**src/rtl/dcp_print.sv**
```systemverilog
// dcp_print: DCP transmit formatter, raw byte or uppercase hex plus suffix onto UART TX.
// Optional build macro DCP_PRINT_ZERO_SUPPRESS_EN skips leading zero hex digits.
module dcp_print #(
    parameter int HEX_DIGITS = 8
) (
    input  logic        clk,
    input  logic        rst,
    input  logic        req_tx,
    input  logic        type_tx,
    input  logic [1:0]  suffix_tx,
    input  logic [31:0] din_tx,
    output logic        busy_tx,
    output logic        ack_tx,
    output logic [7:0]  d_tx,
    output logic        vld_tx,
    input  logic        rdy_tx
);

    typedef enum logic [1:0] {
        IDLE   = 2'd0,
        SEND   = 2'd1,
        SUFFIX = 2'd2,
        DONE   = 2'd3
    } state_t;

    localparam logic [2:0] TOP = 3'(HEX_DIGITS - 1);

    state_t      state, state_n;
    logic [31:0] data, data_n;
    logic        typ, typ_n;
    logic [1:0]  sfx, sfx_n;
    logic [2:0]  cnt, cnt_n;
    logic        sidx, sidx_n;
    logic [7:0]  d_n;
    logic        vld_n;
    logic        ack_n;
    logic        busy_n;
    logic        xfer;
    logic [2:0]  top_idx;

    function automatic logic [3:0] nib(input logic [31:0] v,
                                       input logic [2:0]  i);
        return v[{i, 2'b00} +: 4];
    endfunction

    function automatic logic [7:0] hex_char(input logic [3:0] n);
        return (n < 4'd10) ? {4'h3, n} : 8'h37 + {4'h0, n};
    endfunction

    // Index of the first digit to print for a freshly requested value.
`ifdef DCP_PRINT_ZERO_SUPPRESS_EN
    always_comb begin
        top_idx = 3'd0;
        for (int i = 0; i < HEX_DIGITS; i++) begin
            if (din_tx[i*4 +: 4] != 4'h0) top_idx = 3'(i);
        end
    end
`else
    always_comb begin
        top_idx = TOP;
    end
`endif

    assign xfer = vld_tx && rdy_tx;

    always_ff @(posedge clk) begin
        if (rst) begin
            state   <= IDLE;
            data    <= '0;
            typ     <= 1'b0;
            sfx     <= 2'b00;
            cnt     <= 3'd0;
            sidx    <= 1'b0;
            d_tx    <= 8'h00;
            vld_tx  <= 1'b0;
            ack_tx  <= 1'b0;
            busy_tx <= 1'b0;
        end else begin
            state   <= state_n;
            data    <= data_n;
            typ     <= typ_n;
            sfx     <= sfx_n;
            cnt     <= cnt_n;
            sidx    <= sidx_n;
            d_tx    <= d_n;
            vld_tx  <= vld_n;
            ack_tx  <= ack_n;
            busy_tx <= busy_n;
        end
    end

    always_comb begin
        state_n = state;
        data_n  = data;
        typ_n   = typ;
        sfx_n   = sfx;
        cnt_n   = cnt;
        sidx_n  = sidx;
        d_n     = d_tx;
        vld_n   = vld_tx;
        ack_n   = 1'b0;
        busy_n  = busy_tx;

        unique case (state)
            IDLE: begin
                busy_n = 1'b0;
                vld_n  = 1'b0;
                if (req_tx) begin
                    data_n  = din_tx;
                    typ_n   = type_tx;
                    sfx_n   = suffix_tx;
                    sidx_n  = 1'b0;
                    busy_n  = 1'b1;
                    vld_n   = 1'b1;
                    state_n = SEND;
                    if (type_tx) begin
                        cnt_n = top_idx;
                        d_n   = hex_char(nib(din_tx, top_idx));
                    end else begin
                        cnt_n = 3'd0;
                        d_n   = din_tx[7:0];
                    end
                end
            end

            SEND: begin
                if (xfer) begin
                    if (!typ || cnt == 3'd0) begin
                        // Suffix byte follows the last digit with no vld gap.
                        unique case (1'b1)
                            (sfx == 2'b01): begin
                                state_n = SUFFIX;
                                d_n     = 8'h20;
                            end
                            (sfx == 2'b10): begin
                                state_n = SUFFIX;
                                d_n     = 8'h0D;
                            end
                            default: begin
                                state_n = DONE;
                                vld_n   = 1'b0;
                                ack_n   = 1'b1;
                            end
                        endcase
                    end else begin
                        cnt_n = cnt - 3'd1;
                        d_n   = hex_char(nib(data, cnt - 3'd1));
                    end
                end
            end

            SUFFIX: begin
                if (xfer) begin
                    if (sfx == 2'b10 && !sidx) begin
                        sidx_n = 1'b1;
                        d_n    = 8'h0A;
                    end else begin
                        state_n = DONE;
                        vld_n   = 1'b0;
                        ack_n   = 1'b1;
                    end
                end
            end

            DONE: begin
                state_n = IDLE;
                busy_n  = 1'b0;
                vld_n   = 1'b0;
            end

            default: begin
                state_n = IDLE;
                busy_n  = 1'b0;
                vld_n   = 1'b0;
            end
        endcase
    end

endmodule

```
**config.mk**
```make
export PLATFORM = asap7
export DESIGN_NAME = dcp_print
export DESIGN_NICKNAME = d
export VERILOG_FILES = /design/src/rtl/dcp_print.sv
export SDC_FILE = /design/constraint.sdc
export NUM_CORES = 1
export LEC_CHECK = 0
export ABC_AREA = 1
export BUFFER_PORTS_ARGS = -buffer_cell BUFx4_ASAP7_75t_R
export CAP_MARGIN = 20
export CORE_AREA = 1 1 11.2 11.4
export CORNER = WC
export CTS_BUF_LIST = BUFx16f_ASAP7_75t_R
export DETAILED_ROUTE_END_ITERATION = 10
export DIE_AREA = 0 0 12.2 12.4
export GPL_TIMING_DRIVEN = 0
export PLACE_DENSITY = 0.66
export SLEW_MARGIN = 5
export SYNTH_ARGS = -nofsm -noshare
export SYNTH_HDL_FRONTEND = slang
export SYNTH_SLANG_ARGS = --single-unit
```
**constraint.sdc**
```tcl
# times in ps, capacitances in fF
create_clock -name clk -period 965 [get_ports clk]
set_clock_uncertainty 10 [all_clocks]
set_input_delay 193 -clock clk [delete_from_list [all_inputs] [get_ports clk]]
set_output_delay 193 -clock clk [all_outputs]
set_load 0.5 [all_outputs]
```
# [Yosys cells after proc, flatten, opt, wreduce, memory -nomap -nowiden]
# Cells that the tools add are included.
# W data, S select, Z words.
[totals] reg_bits=52 elab_cells=88
[op_classes] addsub=3 magnitude_cmp=2 eq_ne=14 shifts=1 n_mux=40 reduce_logical=18
[ops] cell="$mux W8" count=6
[ops] cell="$shiftx A32 B6 Y4" count=1
[ops] cell="$pmux W8 S3" count=1
[ops] cell="$ne A2 B2 Y1 const B" count=8
[ops] cell="$pmux W8 S2" count=1
[ops] cell="$mux W1" count=15
[ops] cell="$add A6 B4 Y7 const A" count=2
[ops] cell="$mux W7" count=2
[ops] cell="$mux W3" count=4
[ops] cell="$mux W2" count=5
[ops] cell="$reduce_and A5 Y1" count=2
[ops] cell="$lt A4 B4 Y1 const B" count=2
[ops] cell="$pmux W2 S4" count=1
[ops] cell="$reduce_and A4 Y1" count=2
[ops] cell="$eq A2 B2 Y1 const B" count=3
[ops] cell="$pmux W1 S2" count=3
[ops] cell="$pmux W3 S2" count=1
[ops] cell="$reduce_and A6 Y1" count=1
[ops] cell="$reduce_bool A2 Y1" count=3
[ops] cell="$eq A2 B1 Y1 const B" count=2
[ops] cell="$ne A4 B4 Y1 const B" count=1
[ops] cell="$pmux W1 S4" count=1
[ops] cell="$logic_not A3 Y1" count=1
[ops] cell="$reduce_bool A3 Y1" count=1
[ops] cell="7 further kinds" count=9

# [Longest topological paths before layout]
# Gate-level depths: netlist of run 1.
[logic_depth] word_depth=7 depth_mapped=12 depth_no_buf=11

# [Worst setup path after synthesis of run 1]
# OpenSTA, ideal clock, no wires.
[synth_timing] path_kind="input port to flip-flop" from="input port rdy_tx" to="register d_tx[5]" arrival_ps=424.9 required_time_ps=926.7 slack_ps=501.8 cell_stages=8 path_buffers=1 cell_sequence="AND2x2 -> NOR2x1 -> INVx1 -> NAND3x1 -> NOR2x2 -> BUFx6f -> NAND3x1 -> OA21x2"
[synth_between] elab_chain_len=3 elab_cells_between_ends=4 cone_classes="eq/ne: 2; reduce/logical: 2"
[synth_lines] element="from (decl)" line="16" rtl="input logic rdy_tx"
[synth_lines] element="$logic_and A1 B1 Y1 (*)" line="64" rtl="assign xfer = vld_tx && rdy_tx;"
[synth_lines] element="$ne A2 B2 Y1 (no line)"
[synth_lines] element="$reduce_and A6 Y1 (no line) (*)"
[synth_lines] element="to (signal assigned)" line="85" rtl="d_tx <= d_n;"
[synth_lines] element="to (decl)" line="14" rtl="output logic [7:0] d_tx,"
# Every way passes the cells marked *; elsewhere a longest branch is shown, timed or not.
# A chain may end at the register's enable or synchronous reset.

# [Final worst setup path of run 1]
[layout_timing] from="register state[0]" to="register d_tx[5]"
[layout_between] elab_chain_len=3 elab_cells_between_ends=11 cone_classes="eq/ne: 7; mux: 1; reduce/logical: 3"
[layout_lines] element="from (decl)" line="28" rtl="state_t state, state_n;"
[layout_lines] element="from (signal assigned)" line="79" rtl="state <= state_n;"
[layout_lines] element="$eq A2 B1 Y1 (tied with other cells)" line="104" rtl="unique case (state)"
[layout_lines] element="$ne A4 B4 Y1 (no line) (tied with other cells)"
[layout_lines] element="$reduce_and A6 Y1 (no line)"
# Several ways; a longest one is shown, not always the timed one.

==> results of run 1 <==
==> cell type report <==
cell class | instances | area (um2)
inverters | 54 | 2.46
fillers | 606 | 49.4
repair buffers | 48 | 4.90
multi-input cells | 248 | 26.3
well taps | 76 | 2.22
flip-flops and latches | 52 | 15.2
clock inverters | 3 | 0.233
clock buffers | 5 | 1.60
plain buffers | 20 | 1.87
==> synth_stat cells, drive strengths merged (4+ instances only) <==
cell,instances
AOI22,4
OA21,53
AND3,10
OAI21,20
NAND2,35
NAND3,6
BUF,20
INV,54
NOR2,27
AO21,24
AND2,14
AOI21,42
DFFHQN,52
==> layer usage <==
metal  track usage, %  vias up  share of wire, %
M1                  -     1331                 -
M2               18.2     1754                41
M3               15.2      174                47
M4               2.13       31               7.7
M5               2.32        0               3.5
M6                  0        0                 0
M7                  0        -                 0
==> flip-flops by register name, indices dropped and copies added, names as in the netlist <==
name / cells
ack_tx: 1
busy_tx: 1
cnt: 3
d_tx: 8
data: 32
sfx: 2
sidx: 1
state: 2
typ: 1
vld_tx: 1
==> worst register-to-register path: cells and delay by family, from the launching register on <==
family          cells  stage delay [ps]
simple gates        4              163
flops               1              102
buf+inv             3              136
compound gates      1               35
==> path summary, 6_finish.rpt <==
path	to	cells past startpoint	start
setup / recovery	d_tx[5]	8	state[0]
hold / removal	data[5]	1	data[5]
setup reg to reg	d_tx[5]	8	state[0]
hold reg to reg	data[5]	1	data[5]
==> logic make-up (layout without fill, tap and decap cells) <==
kind of cell	Yosys count	after routing	synth area share, %
DFF	52	52	33.1
AOI/OAI and AO/OA	145	145	34.0
and+or+nand+nor	99	99	22.1
buffers and inverters	74	130	9.45
xor gates and xnor gates	4	4	1.40
==> where the power goes <==
| group | switching [mW] | total (mW) | internal, mW |
|---|---|---|---|
| clock network | 0.0193 | 0.0485 | 0.0291 |
| registers | 0.00921 | 0.0869 | 0.0775 |
| logic | 0.101 | 0.178 | 0.0761 |
| total | 0.130 | 0.313 | 0.183 |
==> metrics by stage <==
| step | utilization (%) | instances | instance area [um2] |
|---|---|---|---|
| 2_1_floorplan | - | 374 | 45.8 |
| 3_3_place_gp | 50.8 | 498 | 52.9 |
| 3_5_place_dp | 50.8 | 498 | 52.9 |
| 4_1_cts | 52.6 | 506 | 54.8 |
| 5_1_grt | 52.6 | 506 | 54.8 |
| 6_report | 52.6 | 506 | 54.8 |
==> results.cfg, run 1 <==
[status]
status = complete, no violations

[placed_design]
routabilityCongestion = 0.536
hpwl_um = 747
port_buffers = 48
post-place-ws_ps = 439

[routing]
drc_errors = 0
routedLengthm2_um = 378
drt-total-wl_um = 917
m3_length_um = 434
final_antenna_net_count = 0
wl_m4_um = 71
wl_per_cell_um = 1.81
vias = 3290
viasPerCell = 6.50
drt_iter0_drc = 43
dr.pass1.iters = 2

[synthesis]
ys_seq_area_share_pct = 33.1
synth_cell_types = 29
synth_top_area_cell = DFFHQNx1
syn_nets = 413
avgSynthCellArea_um2 = 0.122
synthTopCellsByArea = DFFHQNx1, OA21x2, AOI21x1
netlist_instances = 374
syn_area_um2 = 45.8
async_reset_ff_share_pct = 0
yosysTopAreaCellShare_pct = 33.1
yosysWarnings = 1
synth_flop_cell = DFFHQNx1
synth-seq-cells = 52

[timing]
rsz0062_at_grt = false
hold_violations = 0
worst_pin_slew_ps = 104
hold_ws_ps = 71.0
maxSlewViolCount = 0
layout_setup_ws_ps = 500
slew_headroom_pct = 67.6
report.final.setup_viol = 0
final_min_period_over_clock_period_pct = 48.2
fin_tns_setup_ps = 0
post-route-min-period_ps = 465
max_freq_ghz = 2.15

[clocking]
cts_tree = built
cts_buffer_depth = 2
clkTransAtPathRegs_ps = 18
clock_sinks = 52
cts_resized = 0
cts_buffers = 5
clock_latency_ps = 58
postCtsHoldBufs = 0
clockRootBuffer = BUFx16f
htreeDepth = 2
cts_setup_buffers = 0

[critical_path]
cp_top_family = simple AND/OR/NAND/NOR gates
crit_arrival_ps = 493
path_cells = INVx1 -> NAND2x1 -> INVx2 -> AND3x2 -> NOR2x2 -> BUFx6f -> NAND3x1 -> OA21x2
path_buf_inv = 3
crit_type = reg -> reg
r2r_setup_slack_ps = 500
max_stage_delay_ps = 102
cp-end-kind = register
critical_path.slowest_cell = DFFHQNx1
required_ps = 993
cp_max_fo = 10
critPathLaunchType = register

[finish]
layout_commonest_cell = OA21x2
area_growth_pct = 19.5
fin_nets = 468
antenna_cells = 0
final_cell_mix = OA21x2, DFFHQNx1, INVx1, BUFx4, AOI21x1
drive_gt1_share_pct = 38.4

[global_routing]
grt_pass1_vias = 3137
grt.overflow.total = 0
grtUsageTotal_pct = 7.75
grt_max_degree = 17
grt_pass1_wl_um = 1480

[floorplan]
die_h_um = 12.4
start_util_pct = 44.0
rows = 38
core_area_um2 = 104
io_pins = 50
chipWidth_um = 12.2
die_area_um2 = 151

[power_and_ir_drop]
powerDensity_nw_per_um2 = 5710
peakVddDrop_mv = 2.24
finalPower_mw = 0.313
p_leak_nw = 653

[hold_path]
hold_path_class = reg -> reg

[run]
drv_cap = 0
Power figures use the tool's default switching activity.
==> run 2, diff against run 1 <==
Settings changed: ABC_AREA 1 to 0, CORE_AREA 1 1 11.2 11.4 to 1 1 11.1 11.3, DIE_AREA 0 0 12.2 12.4 to 0 0 12.1 12.3.
Clock period 965 ps to 445 ps, I/O delays scaled along.
==> run 2 against run 1 <==
  * Global-route usage increased by 0.22 points
  * The run now ends with setup timing unresolved
  * Highest routed layer unchanged
  * Via count increased by 0.91%
  * Utilization increased by 1.8 points
  * Synthesized cell count decreased by 3.5%
  * Final cell count decreased by 1.6%
  * First-iteration DRC count increased by 77%
  * Count of clock-buffer cells in the layout increased by 1
==> results.cfg, run 2 <==
[clocking]
clkTransAtPathRegs_ps = 19
cts_tree = built
clock_latency_ps = 58
cts_buffer_depth = 2
cts_buffers = 5
postCtsHoldBufs = 0
clock_sinks = 52
clockRootBuffer = BUFx16f
htreeDepth = 2

[synthesis]
async_reset_ff_share_pct = 0
synthTopCellsByArea = DFFHQNx1, OA211x2, NAND2x1
ys_top_cells_by_count = DFFHQNx1, BUFx2, OA211x2
syn_area_um2 = 44.5
ys_seq_area_share_pct = 34.1
netlist_instances = 361
synth-seq-cells = 52
yosysTopAreaCellShare_pct = 34.1
synth_cell_types = 38
synth_flop_cell = DFFHQNx1
avgSynthCellArea_um2 = 0.123
yosysWarnings = 1
synth_top_area_cell = DFFHQNx1
syn_nets = 400
yosysMostFrequentCell = DFFHQNx1

[global_routing]
grt_max_degree = 19
grt_pass1_wl_um = 1520
grtUsageTotal_pct = 7.97
grt.overflow.total = 0
grt_pass1_vias = 3153

[floorplan]
io_pins = 50
core_area_um2 = 100
chipWidth_um = 12.1
rows = 37
start_util_pct = 44.3
die_h_um = 12.3
die_area_um2 = 149

[placed_design]
placed_cells_incl_taps = 484
hpwl_um = 710
port_buffers = 49
routabilityCongestion = 0.547
placed_cell_area_um2 = 51.6

[timing]
fin_tns_setup_ps = -9.47
post-route-min-period_ps = 448
report.final.setup_viol = 4
slew_headroom_pct = 70.7
final_min_period_over_clock_period_pct = 101
hold_violations = 0
rsz0062_at_grt = true
worst_pin_slew_ps = 93.7
maxSlewViolCount = 0
max_freq_ghz = 2.23
hold_ws_ps = 76.8
layout_setup_ws_ps = -3.47

[hold_path]
hold_depth = 1
hold_path_class = reg -> reg
hp-start = d_tx[6]
whs_endpoint = d_tx[6]

[critical_path]
r2r_setup_slack_ps = -3
cp_max_fo = 10
crit_type = reg -> reg
crit_arrival_ps = 478
required_ps = 475
cp-end-kind = register
r2r_start = cnt[1]
rr_worst_depth = 10
critPathLaunchType = register
r2r-end = d_tx[2]

[finish]
final_cell_mix = BUFx2, DFFHQNx1, BUFx4, OA211x2, NAND2x1
final_area_um2 = 54.6
reg_top3 = data x32, d_tx x8, cnt x3
area_growth_pct = 22.8
fin_nets = 462
fin_cells = 498
fillers = 563
drive_gt1_share_pct = 50.0
largest_register_ffs = 32
top_register = data
antenna_cells = 0

[status]
violations = setup timing
status = complete, but fails checks

[routing]
drc_errors = 0
final_antenna_net_count = 0
top_layer = M5
viasPerCell = 6.67
wl_per_cell_um = 1.89
drt-total-wl_um = 940
dr.pass1.iters = 4
routedLengthm2_um = 422
m3_length_um = 406
vias = 3320
drt_iter0_drc = 76
wl_m4_um = 80

[power_and_ir_drop]
p_switching_mw = 0.0911
p_seq_share_pct = 38.1
finalPower_mw = 0.339
peakVddDrop_mv = 2.89
clkPwrFrac_pct = 36.0
powerDensity_nw_per_um2 = 6210
p_leak_nw = 687
intPower_mw = 0.247
combPwrFrac_pct = 25.9
swShare_pct = 26.9

[run]
drv_cap = 0
## run 2: changes by cell type after synthesis, moves of 14 or more
cell and change:
BUFx2 +36, OA211x2 +41, OAI21x1 -14, AOI21x1 -35, NOR2x1 -16, INVx1 -18, OA21x2 -41
## run 2: cell type report
cell class	count	area [um2]	share of cell area, %
inverters	34	1.60	2.94
multi-input cells	217	23.0	42.2
clock inverters	2	0.452	0.828
well taps	74	2.16	3.95
plain buffers	58	4.84	8.87
repair buffers	55	5.44	9.96
flip-flops and latches	52	15.2	27.8
clock buffers	6	1.92	3.52
## run 2: cells by family (layout without fill, tap and decap cells)
logic type      after synthesis  in the layout  share of synthesized area (%)
xor+xnor                      2              2                          0.721
simple gates                101            101                           20.9
flops                        52             52                           34.1
buf+inv                      92            155                           14.2
compound gates              114            114                           30.2
## run 2: worst max-delay path by stage
| stage | cells after the start | startpoint | endpoint |
|---|---|---|---|
| global route | 10 | cnt[1] | d_tx[2] |
| CTS | 8 | cnt[1] | d_tx[6] |
| floorplan | 8 | cnt[0] | d_tx[0] |
| finish | 10 | cnt[1] | d_tx[2] |
| detailed placement | 7 | state[1] | d_tx[1] |
| global placement | 7 | state[1] | d_tx[3] |
## run 2: repair_timing
action | CTS | global route
endpoints found under the setup margin | 37 | 19
pin swaps | 1 | 0
setup buffers | 5 | 1
resized for setup | 6 | 3
## run 2: worst max-delay path, cell delays in order (launching register included)
cell,delay (ps)
DFFHQNx1,79
BUFx6f,39
INVx3,15
BUFx6f,31
OR3x1,49
NAND2x1,21
AO221x1,57
NOR2x2,33
AOI211x1,24
OA211x2,45
BUFx3,25
## run 2: metal layers
| layer | vias up | track usage, % |
|---|---|---|
| M1 | 1338 | - |
| M2 | 1799 | 20.0 |
| M3 | 155 | 14.5 |
| M4 | 28 | 2.02 |
| M5 | 0 | 2.46 |
| M6 | 0 | 0 |
| M7 | - | 0 |
## run 2: power groups by stage
stage                     Clock [mW]  Combinational (mW)  Sequential [mW]
after global placement             0              0.0854            0.132
after floorplan                    0              0.0671            0.131
after CTS                      0.123              0.0874            0.129
final                          0.122              0.0878            0.129
after global routing           0.127              0.0923            0.130
after detailed placement           0              0.0857            0.132
## run 2: per-stage QoR
| step | utilization (%) | setup WS [ps] |
|---|---|---|
| 2_1_floorplan | - | 15.2 |
| 3_3_place_gp | 51.5 | -18.2 |
| 3_5_place_dp | 51.5 | -21.3 |
| 4_1_cts | 54.3 | 0.226 |
| 5_1_grt | 54.4 | -17.2 |
| 6_report | 54.4 | -3.47 |
==> run 3, diff against run 2 <==
Settings changed: ABC_AREA 0 to 1, CORE_AREA 1 1 11.1 11.3 to 1 1 11.2 11.4, DIE_AREA 0 0 12.1 12.3 to 0 0 12.2 12.4.
==> run 3 against run 2 <==
  * The run now ends clean
  * Final cell count is 4.8% higher
  * Clock power fell by 14%
  * Worst setup slack better by 19 ps
  * Fmax grew 4.5%
  * Final area is 3.3% higher
  * Via count increased by 1.2%
  * Combinational power grew to 4.6 times the previous value
  * Die area up 1.6%
  * Sequential power rose by 46%
  * Critical path type unchanged
  * Critical endpoint is now d_tx[1]
  * Largest cell class unchanged
  * Highest routed layer unchanged
==> results.cfg, run 3 (synthesized netlist as in run 1, its figures left out) <==
[hold_path]
hold_path_class = in -> reg

[placed_design]
placed_cells_incl_taps = 498
hpwl_um = 747
placed_cell_area_um2 = 52.9
port_buffers = 48
routabilityCongestion = 0.536

[critical_path]
critPathLaunchType = register
r2r_start = cnt[0]
crit_type = reg -> reg
crit_start = cnt[0]
required_ps = 469
r2r_setup_slack_ps = 16
critPathCapture = d_tx[1]
cp-end-kind = register
cp_max_fo = 10
rr_worst_depth = 11
crit_arrival_ps = 453
r2r-end = d_tx[1]

[clocking]
clock_latency_ps = 58
postCtsHoldBufs = 0
cts_buffer_depth = 2
htreeDepth = 2
clock_sinks = 52
clkTransAtPathRegs_ps = 19
cts_tree = built
cts_buffers = 5
clockRootBuffer = BUFx16f

[finish]
fin_nets = 484
top_register = data
drive_gt1_share_pct = 41.7
multiInputGateArea_um2 = 26.6
fillers = 603
post-route-util_pct = 54.1
reg_top3 = data x32, d_tx x8, cnt x3
final_area_um2 = 56.4
fin_cells = 522
layout_commonest_cell = OA21x2
seqCellArea_um2 = 15.2
largest_register_ffs = 32
final_cell_mix = OA21x2, DFFHQNx1, BUFx4, INVx1, AOI21x1
area_growth_pct = 23.1
antenna_cells = 0

[timing]
hold_violations = 0
post-route-min-period_ps = 429
maxSlewViolCount = 0
max_freq_ghz = 2.33
rsz0062_at_grt = false
report.final.setup_viol = 0
slew_headroom_pct = 67.3
worst_pin_slew_ps = 105
hold_ws_ps = 69.9
final_min_period_over_clock_period_pct = 96.4

[power_and_ir_drop]
peakVddDrop_mv = 5.08
p_leak_nw = 688
powerDensity_nw_per_um2 = 12400
finalPower_mw = 0.701

[global_routing]
grt_pass1_wl_um = 1490
grt_max_degree = 17
grt_pass1_vias = 3165
grt.overflow.total = 0
grtUsageTotal_pct = 7.80

[floorplan]
io_pins = 50
core_area_um2 = 104
die_area_um2 = 151
rows = 38
start_util_pct = 44.0
chipWidth_um = 12.2
die_h_um = 12.4

[routing]
viasPerCell = 6.44
final_antenna_net_count = 0
vias = 3361
drc_errors = 0
drt-total-wl_um = 930
drt_iter0_drc = 43
wl_per_cell_um = 1.78
dr.pass1.iters = 2

[status]
status = complete, no violations

[run]
drv_cap = 0
[run 3: how the worst min path moves through the flow]
| stage | startpoint | endpoint | slack (ps) | cells after the start |
|---|---|---|---|---|
| 6_report | din_tx[16] | data[16] | 70 | 2 |
| 5_1_grt | din_tx[26] | data[26] | 66 | 2 |
| 4_1_cts | din_tx[11] | data[11] | 70 | 2 |
| 3_5_place_dp | data[5] | data[5] | 71 | 1 |
| 3_3_place_gp | data[5] | data[5] | 71 | 1 |
| 2_1_floorplan | data[28] | data[28] | 69 | 1 |
[run 3: metal layers]
metal / wire length, um / track usage (%)
M2: 380 / 18.2
M3: 449 / 15.4
M4: 68 / 2.13
M5: 31 / 2.32
M6: 0 / 0
M7: 0 / 0
[run 3: where the power goes]
| part | switching (mW) | internal, mW |
|---|---|---|
| logic | 0.227 | 0.181 |
| registers | 0.0201 | 0.168 |
| clock network | 0.0415 | 0.0631 |
[run 3: area by class of cell]
class | instances | share of cell area, %
multi-input cells | 248 | 47.2
clock buffers | 5 | 2.84
flip-flops and latches | 52 | 26.9
inverters | 54 | 4.42
plain buffers | 20 | 3.31
well taps | 76 | 3.93
clock inverters | 3 | 0.414
repair buffers | 64 | 11.0
[run 3: critical path: stages, from the launching register on]
cell      delay, ps
DFFHQNx1         78
BUFx6f           37
BUFx6f           39
NAND3x2          37
NAND2x2          34
AOI21x1          34
NOR2x2           35
INVx1            26
OAI21x1          21
OAI21x1          15
NAND2x1          19
AOI21x1          18
[run 3: metrics by stage]
step	setup slack, ps	TNS (ps)
floorplan	20.3	0
global placement	-17.0	-32.6
detailed placement	-19.4	-41.3
CTS	3.02	0
global route	0.509	0
finish	15.8	0
[run 3: repair_timing]
item / in CTS / in global routing
setup buffers: 4 / 12
resized for setup: 0 / 6
endpoints found under the setup margin: 3 / 11
pin swaps: 0 / 7
